### src/rtl/duration_encoder_pkg.sv
// Shared duration definitions: note lengths in ticks, quantiser midpoints,
// code values and encoder FSM states.
package duration_encoder_pkg;

  localparam int unsigned TICKS_PER_BEAT = 6000;

  // Nominal note lengths in ticks, indexed by code (code 5 = one beat)
  localparam int unsigned DUR_UNDEF           = 1000;
  localparam int unsigned DUR_SEMIQUAVER      = 1500;
  localparam int unsigned DUR_TRIPLET_QUAVER  = 2000;
  localparam int unsigned DUR_QUAVER          = 3000;
  localparam int unsigned DUR_DOTTED_QUAVER   = 4500;
  localparam int unsigned DUR_CROTCHET        = TICKS_PER_BEAT;
  localparam int unsigned DUR_DOTTED_CROTCHET = 9000;
  localparam int unsigned DUR_MINIM           = 12000;
  localparam int unsigned DUR_DOTTED_MINIM    = 18000;
  localparam int unsigned DUR_SEMIBREVE       = 24000;
  localparam int unsigned DUR_BREVE           = 48000;

  // Lower bound of codes 1..10; each is the midpoint of neighbouring lengths
  localparam int unsigned NUM_THRESH = 10;
  localparam int unsigned THRESH [NUM_THRESH] = '{
    (DUR_UNDEF           + DUR_SEMIQUAVER)      / 2,
    (DUR_SEMIQUAVER      + DUR_TRIPLET_QUAVER)  / 2,
    (DUR_TRIPLET_QUAVER  + DUR_QUAVER)          / 2,
    (DUR_QUAVER          + DUR_DOTTED_QUAVER)   / 2,
    (DUR_DOTTED_QUAVER   + DUR_CROTCHET)        / 2,
    (DUR_CROTCHET        + DUR_DOTTED_CROTCHET) / 2,
    (DUR_DOTTED_CROTCHET + DUR_MINIM)           / 2,
    (DUR_MINIM           + DUR_DOTTED_MINIM)    / 2,
    (DUR_DOTTED_MINIM    + DUR_SEMIBREVE)       / 2,
    (DUR_SEMIBREVE       + DUR_BREVE)           / 2
  };

  // Gates shorter than half the shortest length count as key bounce
  localparam int unsigned DEBOUNCE_TICKS = DUR_UNDEF / 2;

  localparam logic [3:0] CODE_UNDEF           = 4'd0;
  localparam logic [3:0] CODE_SEMIQUAVER      = 4'd1;
  localparam logic [3:0] CODE_TRIPLET_QUAVER  = 4'd2;
  localparam logic [3:0] CODE_QUAVER          = 4'd3;
  localparam logic [3:0] CODE_DOTTED_QUAVER   = 4'd4;
  localparam logic [3:0] CODE_CROTCHET        = 4'd5;
  localparam logic [3:0] CODE_DOTTED_CROTCHET = 4'd6;
  localparam logic [3:0] CODE_MINIM           = 4'd7;
  localparam logic [3:0] CODE_DOTTED_MINIM    = 4'd8;
  localparam logic [3:0] CODE_SEMIBREVE       = 4'd9;
  localparam logic [3:0] CODE_BREVE           = 4'd10;

  localparam logic [1:0] ST_IDLE     = 2'd0;
  localparam logic [1:0] ST_MEASURE  = 2'd1;
  localparam logic [1:0] ST_CLASSIFY = 2'd2;

endpackage

### src/rtl/duration_encoder_classifier.sv
// duration_classifier: combinational tick-count to duration-code quantiser.
// A count equal to a midpoint takes the upper code; all-ones means the
// counter saturated and always maps to the longest code.
module duration_classifier
  import duration_encoder_pkg::*;
#(
  parameter int unsigned W = 16
) (
  input  logic [W-1:0] count_i,
  output logic [3:0]   code_o
);

  logic [31:0] count_w;
  logic        sat;

  assign count_w = 32'(count_i);
  assign sat     = &count_i;

  // Code = number of midpoints at or below the count
  always_comb begin
    code_o = CODE_UNDEF;
    for (int unsigned i = 0; i < NUM_THRESH; i++) begin
      if (count_w >= THRESH[i]) code_o = 4'(i + 1);
    end
    if (sat) code_o = CODE_BREVE;
  end

endmodule

### src/rtl/duration_encoder.sv
// duration_encoder: measures gate length in ticks, quantises it to a
// duration code and presents it through a single-entry valid/ready buffer.
// Optional macro DURATION_ENC_DEBOUNCE_EN: silently discard very short gates.
module duration_encoder
  import duration_encoder_pkg::*;
#(
  parameter int unsigned TICK_W = 16
) (
  input  logic              clk,
  input  logic              rst,
  input  logic              tick,
  input  logic              gate_in,
  output logic [3:0]        code_out,
  output logic [TICK_W-1:0] duration_out,
  output logic              code_valid,
  input  logic              code_ready,
  output logic              drop
);

  logic [1:0]        state_q, state_d;
  logic [TICK_W-1:0] count_q, count_d;
  logic              gate_q;
  logic [3:0]        code_q, code_d;
  logic [TICK_W-1:0] dur_q, dur_d;
  logic              valid_q, valid_d;
  logic              drop_q, drop_d;

  logic              rise;
  logic              bounce;
  logic [3:0]        class_code;

  assign rise = gate_in & ~gate_q;

`ifdef DURATION_ENC_DEBOUNCE_EN
  assign bounce = (32'(count_q) < DEBOUNCE_TICKS);
`else
  assign bounce = 1'b0;
`endif

  duration_classifier #(.W(TICK_W)) u_classifier (
    .count_i (count_q),
    .code_o  (class_code)
  );

  // FSM, saturating counter and output buffer next-state
  always_comb begin
    state_d = state_q;
    count_d = count_q;
    code_d  = code_q;
    dur_d   = dur_q;
    valid_d = valid_q;
    drop_d  = 1'b0;

    // A transfer empties the buffer; a load in CLASSIFY overrides this below
    if (valid_q && code_ready) valid_d = 1'b0;

    case (state_q)
      ST_IDLE: begin
        if (rise) begin
          state_d = ST_MEASURE;
          count_d = '0;
        end
      end
      ST_MEASURE: begin
        if (gate_in) begin
          if (tick && !(&count_q)) count_d = count_q + 1'b1;
        end else begin
          state_d = ST_CLASSIFY;
        end
      end
      ST_CLASSIFY: begin
        state_d = ST_IDLE;
        if (bounce) begin
          // discarded quietly: no load, no drop
        end else if (!valid_q || code_ready) begin
          code_d  = class_code;
          dur_d   = count_q;
          valid_d = 1'b1;
        end else begin
          drop_d = 1'b1;
        end
      end
      default: state_d = ST_IDLE;
    endcase
  end

  // State registers; gate history resets high so a held gate needs re-pressing
  always_ff @(posedge clk or posedge rst) begin
    if (rst) begin
      state_q <= ST_IDLE;
      count_q <= '0;
      gate_q  <= 1'b1;
      code_q  <= CODE_UNDEF;
      dur_q   <= '0;
      valid_q <= 1'b0;
      drop_q  <= 1'b0;
    end else begin
      state_q <= state_d;
      count_q <= count_d;
      gate_q  <= gate_in;
      code_q  <= code_d;
      dur_q   <= dur_d;
      valid_q <= valid_d;
      drop_q  <= drop_d;
    end
  end

  assign code_out     = code_q;
  assign duration_out = dur_q;
  assign code_valid   = valid_q;
  assign drop         = drop_q;

endmodule

### config.mk
export PLATFORM = ihp-sg13g2
export DESIGN_NAME = duration_encoder
export DESIGN_NICKNAME = d
export VERILOG_FILES = /design/src/rtl/duration_encoder_pkg.sv /design/src/rtl/duration_encoder_classifier.sv /design/src/rtl/duration_encoder.sv
export SDC_FILE = /design/constraint.sdc
export NUM_CORES = 1
export LEC_CHECK = 0
export BUFFER_PORTS_ARGS = -buffer_cell sg13g2_buf_2
export CAP_MARGIN = 20
export CORE_ASPECT_RATIO = 1.4
export CORE_MARGIN = 17
export CORE_UTILIZATION = 32
export DETAILED_ROUTE_END_ITERATION = 10
export GPL_TIMING_DRIVEN = 0
export SLEW_MARGIN = 10
export SYNTH_ARGS = -nofsm -noshare
export SYNTH_HDL_FRONTEND = slang
export SYNTH_SLANG_ARGS = --single-unit
### constraint.sdc
create_clock -name clk -period 1.7 [get_ports clk]
set_input_delay 0.34 -clock clk [delete_from_list [all_inputs] [get_ports clk]]
set_output_delay 0.34 -clock clk [all_outputs]
set_load 0.1 [all_outputs]
After elaboration in Yosys (flattened, before gate mapping)
Cells that the tools add are included.
{ "word_totals": {"register_bits": 41, "latch_bits": 0, "ram_bits": 0, "romBits": 0, "input_bits": 5, "out_inout_bits": 22, "wordCells": 60, "memories": 0} }
{ "op_classes": {"addsub": 1, "multipliers": 0, "div_mod_pow": 0, "n_lt_le_gt_ge": 10, "n_eq_ne": 6, "n_shift": 0, "n_mux": 23, "n_bitwise": 2, "n_reduce_logical": 11} }
{ "ops": {"columns": ["op", "count"], "rows": [
  ["$mux 16", 3],
  ["$ge 16x11->1 const B", 2],
  ["$ge 16x12->1 const B", 2],
  ["$ge 16x13->1 const B", 2],
  ["$ge 16x14->1 const B", 2],
  ["$pmux 16 s2", 1],
  ["$add 16x1->16 const B", 1],
  ["$ge 16x15->1 const B", 1],
  ["$ge 16x16->1 const B", 1],
  ["$mux 4", 4],
  ["$reduce_and 16->1", 1],
  ["$mux 3", 4],
  ["$mux 2", 4],
  ["$ne 2x2->1 const B", 4],
  ["$mux 1", 6],
  ["$pmux 2 s2", 1],
  ["$reduce_and 2->1", 2],
  ["$reduce_and 4->1", 1],
  ["$eq 2x1->1 const B", 1],
  ["$eq 2x2->1 const B", 1],
  ["$logic_and 1x1->1", 2],
  ["$logic_not 1->1", 2],
  ["$logic_not 2->1", 1],
  ["$reduce_bool 2->1", 1],
  ["3 further kinds", 3]
]} }

Longest topological paths before layout
Gate-level depths: netlist of the first run.
{ "logic_depth": {"depth_word": 12, "ltp_mapped": 8, "mapped_depth_nobuf": 6} }

Cells and area by module
From an unflattened synthesis of the first run, not the netlist that was laid out.
{ "hier_totals": {"cells_unflattened": 245, "hier_area_um2": 4212.9} }
{ "modules_own_cells": {"columns": ["module", "instances", "cells_each", "area_per_inst_um2", "seq_area_each_um2"], "rows": [
  ["duration_encoder", 1, 170, 3402.0, 2008.5],
  ["duration_classifier", 1, 75, 811.0, 0.0]
]} }

Worst setup path after synthesis of the first run
OpenSTA, ideal clock, no wires.
{ "synth_path": {"kind": "register -> register", "from": "register valid_q (netlist: code_valid)", "to": "register code_q[3] (netlist: code_out[3])", "setup_time_ns": 0.127, "t_arrival_ns": 1.179, "required_time_ns": 1.573, "setup_slack_ns": 0.394, "stages_incl_launch_ff": 7, "path_buffers": 3, "synth_period_minus_slack_ns": 1.306, "path_cell_list": "dfrbpq_1 > nand2b_1 > nand3_1 > buf_1 > buf_2 > buf_1 > a21oi_1"} }
{ "synth_between": {"elab_chain_len": 3} }
{ "synth_rtl": {"columns": ["item", "line_no", "source"], "rows": [
  ["start, declared", "duration_encoder.sv:25", "logic valid_q, valid_d;"],
  ["start signal, assigned", "duration_encoder.sv:103", "valid_q <= valid_d;"],
  ["$logic_not 1->1", "duration_encoder.sv:75", "end else if (!valid_q || code_ready) begin"],
  ["$logic_or 1x1->1", "duration_encoder.sv:75", null],
  ["$reduce_and 2->1 (no source line)", null, null],
  ["end signal, assigned", "duration_encoder.sv:101", "code_q <= code_d;"],
  ["end, declared", "duration_encoder.sv:23", "logic [3:0] code_q, code_d;"]
]} }
Every way passes these cells.
A chain may end at the register's enable or synchronous reset.

Worst setup path after layout of the first run
{ "layout_path": {"from": "register count_q[3]", "to": "register count_q[4]"} }
{ "layout_between": {"elab_chain_len": 5, "elab_cells_between_ends": 9, "cone_classes": "1 x add/sub; 1 x eq/ne; 3 x mux; 4 x reduce/logical"} }
{ "layout_rtl": {"columns": ["item", "line_no", "source"], "rows": [
  ["start, declared", "duration_encoder.sv:21", "logic [TICK_W-1:0] count_q, count_d;"],
  ["start signal, assigned", "duration_encoder.sv:99", "count_q <= count_d;"],
  ["parallel branches: the longest is 5 deep, another holds $add 16x1->16", null, null]
]} }
Parallel ways; which one is timed is not known. The select of a mux whose other input is x is not followed.

==> results_dict.tcl, run 1 <==
set metrics [dict create \
    slew_viol_final 0 \
    finalWirelength_mm 7.54 \
    dp_slack_ps -41.3 \
    numCtsBuffers 9 \
    drv_fanout 0 \
    drt_iter0_drc 94 \
    vdd_ir_drop_max_uv 2910 \
    antenna_found_initial 0 \
    synth_seq_area_share 0.506 \
    synth_nets 248 \
    drtPass1Iterations 4 \
    rsz0062_at_grt "false" \
    via_per_inst 6.23 \
    ys_seq_elements 41 \
    synth_compound_area_frac 0.102 \
    grt_start_max_net_pins 9 \
    gr-max-usage-layer "Metal2" \
    syn_area_um2 3970 \
    syn_to_final_growth_pct 13.8 \
    dp.cells 289 \
    synth_top_area_share 0.506 \
    crit_type "reg2reg" \
    syn_inst 243 \
    final_cell_mix "41 x dfrbpq_1, 31 x buf_2, 29 x buf_1" \
    cap_violations 0 \
    drive_gt1_frac 0.157 \
    antennaDiodeCount 0 \
    grt_util_metal4 0.00486 \
    std_cell_rows 34 \
    cts_tree "built" \
    synth_warnings 1 \
    grt_first_pass_wirelength_mm 12.1 \
    yosys.area_share.xor_xnor 0.0475 \
    n_fill_cell 784 \
    worst_pin_slew_ps 270 \
    place_hpwl_mm 5.97 \
    setup_viol_count_final 0 \
    ant_nets 0 \
    status "completed" \
    power.internal_uw 1680 \
    worst_slack_ps 240 \
    fmax_ghz 0.685 \
    num_tap_cells 0 \
    synth_area_leaders "dfrbpq_1 51%, nand2_1 4.8%, o21ai_1 4.3%" \
    seq_power_share 0.654 \
    clockBufferDepth 2 \
    fin_crit_sh 0.859 \
    hold_path.class "in2reg" \
    fin_crit_ps 1460 \
    critPathCaptureType "flip-flop" \
    dieArea_um2 21200 \
    worst-endpoint-required_ps 1810 \
    power.density_nw_per_um2 483 \
    worst_setup_path_start_kind "flip-flop" \
    dr_wl_metal3_mm 2.62 \
    grt_pass1_vias 1827 \
    wl_per_cell_um 24.7 \
    switching_share 0.230 \
    io_pins 27 \
    combinationalPowerShare 0.148 \
    max_stage_delay_ps 240 \
    final_area_um2 4520 \
    initial_core_util 0.330 \
    drcViolationCount 0 \
    clockPowerShare 0.198 \
    yosys.area.top_type "dfrbpq_1" \
    arrival_ps 1570 \
    gp_congestion 0.444 \
    p_leak_uw 0.485 \
    dr_total_vias 1901 \
    synth.avg_cell_area_um2 16.3 \
    fin_skew_ps 4.64 \
    path_cells "buf_8 -> buf_1 -> and4_1 -> and4_1 -> buf_8 -> and3_2 -> nor4_1 -> xnor2_1 -> nor2_1" \
    synth_comb_area_leader "simple AND/OR/NAND/NOR gates" \
    ys_types 32 \
    synth-simple-area-share 0.241 \
    clk_latency_ps 240 \
    fp.dieW_um 128 \
    critPathMaxFanout 8 \
    cts_hold_buffers 0 \
    final_common_cell "dfrbpq_1" \
    grt_use_metal3 0.0645 \
    cpMaxStageDelayCell "and4_1" \
    final_hold_viol_count 0 \
    dpl-instance-area_um2 4350 \
    power.switching_uw 503 \
    ctsResizeCount 0 \
    cts.clk_slew.worst_paths_ps 40 \
    coreArea_um2 12000 \
    metal2_length_mm 4.40 \
    cts_max_level 3 \
    nets 305 \
    cts-root-buf "buf_4" \
    grt_util_metal2 0.147 \
    die_h_um 166 \
    cts.sinks 41 \
    relSlewSlack 0.892 \
    numPortBuffers 26 \
    grt_usage 0.0519 \
    muxShareOfSynthArea 0.0366 \
    wl_metal4_um 468 \
    postCtsSetupBuffers 0 \
    grt_overflow 0 \
    stdcell_count 305 \
]
## cell families (layout without fill, tap and decap cells)
logic type             Yosys count  after routing
multiplexers                     8              8
flip-flops                      41             41
AO/OA/AOI/OAI                   41             41
AND/OR/NAND/NOR                106            106
buffers and inverters           34             96
XOR/XNOR                        13             13
## routing by layer
| metal | vias up | part of all wire |
|---|---|---|
| Metal1 | 977 | - |
| Metal2 | 850 | 0.58 |
| Metal3 | 70 | 0.35 |
| Metal4 | 4 | 0.062 |
| Metal5 | - | 0.0065 |
## registers in the layout, summed over array words and instances, names as in the netlist
name	cells
count_q	16
gate_q	1
drop	1
duration_out	16
code_out	4
code_valid	1
state_q	2
## per-stage QoR
step / hold slack, ps / utilization / setup TNS [ps] / total power (µW)
4_1_cts: 216 / 0.376 / 0 / 2210
5_1_grt: 202 / 0.376 / 0 / 2260
6_report: 225 / 0.376 / 0 / 2180
3_3_place_gp: 270 / 0.350 / 0 / 1770
3_5_place_dp: 275 / 0.362 / -204 / 1770
2_1_floorplan: 266 / - / 0 / 1700
## area by class of cell
type / instances / area (µm²) / share of cell area
Clock buffer: 9 / 131 / 0.0289
Clock inverter: 7 / 38.1 / 0.00843
Buffer: 17 / 172 / 0.0381
Timing Repair Buffer: 46 / 381 / 0.0843
Sequential cell: 41 / 2010 / 0.444
Inverter: 17 / 92.5 / 0.0205
Multi-Input combinational cell: 168 / 1700 / 0.375
## synthesized netlist by cell type (all sizes together)
cell / count
dfrbpq: 41
nand2: 26
nor2: 20
o21ai: 19
buf: 17
inv: 17
a21oi: 14
xnor2: 11
nand4: 10
mux2: 8
nand3: 8
nor3: 8
and2: 6
nor4: 6
or2: 6
and3: 5
a21o: 4
nor2b: 4
nand2b: 3
a221oi: 2
a22oi: 2
and4: 2
xor2: 2
or3: 1
or4: 1
## worst max-delay path, delay by kind of cell (launching register included)
kind / cells / cell delay, ps
xor gates and xnor gates: 1 / 100
buffers and inverters: 3 / 310
DFF: 1 / 190
and+or+nand+nor: 5 / 730
## power groups by stage
stage,clock (µW),sequential (µW),combinational (µW)
after global routing,486,1430,344
after floorplan,0,1610,90.5
after detailed placement,0,1450,327
final,433,1430,324
after CTS,450,1430,328
after global placement,0,1450,319
## final timing paths
kind,start,to,slack [ps],cells after the start
max,count_q[3],count_q[4],240,9
min,gate_in,gate_q,220,2
max reg2reg,count_q[3],count_q[4],240,9
min reg2reg,duration_out[10],duration_out[10],280,2
max in group asynchronous,rst,count_q[15],750,5
min in group asynchronous,rst,duration_out[13],490,3
Note: power is estimated with default switching activity, not from simulation.
==> run 2, diff against run 1 <==
Settings changed: CORE_ASPECT_RATIO 1.4 to 0.6.
==> run 2 against run 1 <==
Net effect:
- maximum frequency is 0.84% lower
- power is 12% higher
- combinational power hardly changed
- routed wire length is 11% higher
- register-to-register slack hardly changed
- setup slack worse by 12 ps
- design area is 1.6% higher
- count of clock-buffer cells in the layout stayed put
- critical path type unchanged
- largest cell class unchanged
==> results_dict.tcl, run 2 (synthesis results as in run 1) <==
set metrics [dict create \
    status "completed" \
    final_cell_mix "41 x dfrbpq_1, 31 x buf_2, 28 x buf_1" \
    power.internal_uw 1880 \
    drtPass1Iterations 4 \
    p_total_uw 2440 \
    critPathCaptureType "flip-flop" \
    dr_total_vias 1934 \
    combinationalPowerShare 0.133 \
    clk_latency_ps 180 \
    grt_overflow 0 \
    std_cell_rows 22 \
    cts_tree "built" \
    power.density_nw_per_um2 532 \
    drt_iter0_drc 132 \
    multiInputGateArea_um2 1700 \
    grt_start_max_net_pins 9 \
    min-delay-start "duration_out[8]" \
    fp.dieW_um 178 \
    final_hold_viol_count 0 \
    vdd_ir_drop_max_uv 2940 \
    place_hpwl_mm 6.36 \
    die_h_um 120 \
    final_common_cell "dfrbpq_1" \
    arrival_ps 1520 \
    numCtsBuffers 9 \
    worst_pin_slew_ps 256 \
    cts_max_level 3 \
    crit_type "reg2reg" \
    wl_per_cell_um 27.5 \
    clockBufferDepth 2 \
    numPortBuffers 26 \
    drv_fanout 0 \
    worst-endpoint-required_ps 1750 \
    ctsResizeCount 0 \
    slew_viol_final 0 \
    worst_setup_path_start_kind "flip-flop" \
    antenna_found_initial 0 \
    seq_power_share 0.588 \
    grt_pass1_vias 2058 \
    cts_hold_buffers 0 \
    dp_slack_ps 55.4 \
    nets 304 \
    initial_core_util 0.334 \
    fin_setup_tns_ps 0 \
    io_pins 27 \
    finalWirelength_mm 8.37 \
    cts.clk_slew.worst_paths_ps 30 \
    cap_violations 0 \
    fin_crit_ps 1470 \
    worst_slack_ps 227 \
    fin_crit_sh 0.866 \
    relSlewSlack 0.898 \
    setup_viol_count_final 0 \
    grt_first_pass_wirelength_mm 13.2 \
    num_tap_cells 0 \
    switching_share 0.230 \
    p_leak_uw 0.477 \
    regArea_um2 2010 \
    crit_start "count_q[3]" \
    critPathMaxFanout 8 \
    fmax_ghz 0.679 \
    rsz0062_at_grt "false" \
    fin_skew_ps 3.15 \
    clockPowerShare 0.278 \
    ant_nets 0 \
    power.switching_uw 562 \
    syn_to_final_growth_pct 15.7 \
    cts.sinks 41 \
    hold_path.class "reg2reg" \
    coreArea_um2 11900 \
    gp_congestion 0.468 \
    dieArea_um2 21400 \
    drcViolationCount 0 \
    cts-root-buf "buf_8" \
    n_fill_cell 768 \
    postCtsSetupBuffers 0 \
    drive_gt1_frac 0.158 \
    via_per_inst 6.36 \
    grt_usage 0.0562 \
    antennaDiodeCount 0 \
    r2r_start "count_q[3]" \
]
==> run 2: final cells by class <==
class / count / share of cell area
Inverter: 17 / 0.0201
Clock inverter: 7 / 0.00829
Buffer: 17 / 0.0375
Multi-Input combinational cell: 168 / 0.369
Sequential cell: 41 / 0.437
Timing Repair Buffer: 45 / 0.0814
Clock buffer: 9 / 0.0462
==> run 2: worst max-delay path, stage by stage (launching register included) <==
cell      delay [ps]
dfrbpq_1         190
buf_8             80
buf_1            160
and4_1           230
and4_1           200
buf_8             90
and3_2           160
nor3_1            70
xnor2_1          110
nor2_1            60
==> run 2: worst paths after layout <==
kind / to / slack, ps / cells past startpoint
max reg2reg: count_q[2] / 230 / 9
min: duration_out[8] / 280 / 2
min reg2reg: duration_out[8] / 280 / 2
max in group asynchronous: duration_out[11] / 520 / 5
max: count_q[2] / 230 / 9
min in group asynchronous: duration_out[9] / 590 / 3
==> run 2: power by group through the flow <==
stage	clock, µW	sequential [µW]	combinational [µW]
global placement	0	1450	321
finish	680	1440	326
floorplan	0	1610	90.5
global route	745	1440	347
detailed placement	0	1450	328
CTS	697	1440	330
==> run 2: stage by stage <==
stage	hold slack, ps	cell area (µm²)	instances	util
6_report	279	4590	304	0.386
3_3_place_gp	272	4210	269	0.354
4_1_cts	282	4590	304	0.386
3_5_place_dp	275	4340	288	0.365
5_1_grt	279	4590	304	0.386
2_1_floorplan	266	3970	243	-
==> run 2: per-layer routing <==
metal,global-route usage,wire (µm),part of all wire,up-vias
Metal2,0.116,3450,0.41,902
Metal5,0,0,0,-
Metal3,0.109,4630,0.55,56
Metal4,0,290,0.035,0
Metal1,-,-,-,976
==> run 3, diff against run 2 <==
Settings changed: CORE_UTILIZATION 32 to 50, PLACE_DENSITY set to 0.72, SETUP_SLACK_MARGIN set to 0.15.
==> run 3 against run 2 <==
Net effect:
- critical path depth unchanged
- design area down 1.8%
- routed wire length down 12%
- clock skew up 2.2 ps
- utilization up 23 points
- non-clock buffer count unchanged
- setup slack better by 9.0 ps
- first-iteration DRC count up 44%
- worst hold slack worse by 51 ps
- global-route usage up 1.4 points
- sequential share of layout area up 0.79 points
- die area down 28%
- critical endpoint unchanged
- largest cell class unchanged
==> results_dict.tcl, run 3 (synthesis results as in run 1) <==
set metrics [dict create \
    fp.dieW_um 149 \
    fmax_ghz 0.683 \
    antennaDiodeCount 0 \
    p_total_uw 2190 \
    num_tap_cells 0 \
    final_hold_viol_count 0 \
    cap_violations 0 \
    dp.cells 288 \
    worst_pin_slew_ps 238 \
    cts.clk_slew.worst_paths_ps 50 \
    grt_pass1_vias 1955 \
    fin_skew_ps 5.35 \
    grt_first_pass_wirelength_mm 12.1 \
    slew_viol_final 0 \
    grt_start_max_net_pins 9 \
    fin_crit_ps 1460 \
    cts_max_level 3 \
    hold_depth 2 \
    finalWirelength_mm 7.38 \
    place_hpwl_mm 5.76 \
    numPortBuffers 26 \
    critPathMaxFanout 8 \
    path_delay_family "simple AND/OR/NAND/NOR gates" \
    gp_congestion 0.467 \
    initial_core_util 0.539 \
    vdd_ir_drop_max_uv 5980 \
    cts-root-buf "buf_4" \
    path_depth 9 \
    ant_nets 0 \
    fin_crit_sh 0.861 \
    path_cells "buf_8 -> buf_1 -> and4_1 -> and4_1 -> buf_8 -> and3_2 -> nor3_1 -> xnor2_1 -> nor2_1" \
    grt_overflow 0 \
    drive_gt1_frac 0.158 \
    antenna_found_initial 0 \
    clockBufferDepth 2 \
    worst_slack_ps 236 \
    n_fill_cell 397 \
    dieArea_um2 15400 \
    drcViolationCount 0 \
    numCtsBuffers 9 \
    ctsResizeCount 0 \
    max_stage_delay_ps 220 \
    cts.sinks 41 \
    status "completed" \
    fin_setup_tns_ps 0 \
    path_buf_inv 3 \
    std_cell_rows 17 \
    relSlewSlack 0.905 \
    wl_per_cell_um 24.3 \
    grt_usage 0.0705 \
    cts_tree "built" \
    final_cell_mix "41 x dfrbpq_1, 31 x buf_2, 28 x buf_1" \
    syn_to_final_growth_pct 13.7 \
    cpMaxStageDelayCell "and4_1" \
    die_h_um 103 \
    cts_hold_buffers 0 \
    drtPass1Iterations 4 \
    io_pins 27 \
    setup_viol_count_final 0 \
    dr_total_vias 1851 \
    power.density_nw_per_um2 485 \
    drt_iter0_drc 190 \
    crit_type "reg2reg" \
    dp_slack_ps 115 \
    coreArea_um2 7370 \
    reg2reg_depth 9 \
    critPathCaptureType "flip-flop" \
    p_leak_uw 0.200 \
    worst_setup_path_start_kind "flip-flop" \
    clk_latency_ps 230 \
    arrival_ps 1570 \
    rsz0062_at_grt "false" \
    stdcell_count 304 \
    via_per_inst 6.09 \
    postLayoutCoreUtil 0.612 \
    final_common_cell "dfrbpq_1" \
    drv_fanout 0 \
    hold_path.class "in2reg" \
    postCtsSetupBuffers 0 \
    worst-endpoint-required_ps 1810 \
    nets 304 \
]
==> run 3: changes by cell type in the layout (fill, tap and decap cells not counted) <==
cell and delta:
buf_8 -9, buf_4 +9
==> run 3: per-layer routing <==
layer / vias to the layer above / global-route usage / wire (µm)
Metal1: 979 / - / -
Metal2: 828 / 0.151 / 3210
Metal3: 42 / 0.132 / 3940
Metal4: 2 / 0 / 205
Metal5: - / 0 / 18
==> run 3: where the power goes <==
group	internal, µW	switching, µW
logic	78.8	245
registers	1400	36.4
clock network	207	225
total	1680	506
==> run 3: stage by stage <==
| stage | hold slack, ps | area [µm²] |
|---|---|---|
| finish | 227 | 4510 |
| CTS | 216 | 4510 |
| global route | 206 | 4510 |
| floorplan | 266 | 3970 |
| detailed placement | 276 | 4340 |
| global placement | 271 | 4210 |
==> run 3: area by class of cell <==
type,instances,area [µm²],area share
Clock inverter,7,38.1,0.00844
Buffer,17,172,0.0382
Multi-Input combinational cell,168,1700,0.376
Timing Repair Buffer,45,374,0.0828
Inverter,17,92.5,0.0205
Clock buffer,9,131,0.0290
Sequential cell,41,2010,0.445
==> run 3: worst paths after layout <==
kind                             startpoint               end  slack (ps)
setup / recovery                 count_q[3]        count_q[2]         240
hold / removal                      gate_in            gate_q         230
setup reg to reg                 count_q[3]        count_q[2]         240
hold reg to reg            duration_out[10]  duration_out[10]         290
max in group asynchronous               rst  duration_out[11]         610
min in group asynchronous               rst       count_q[13]         550
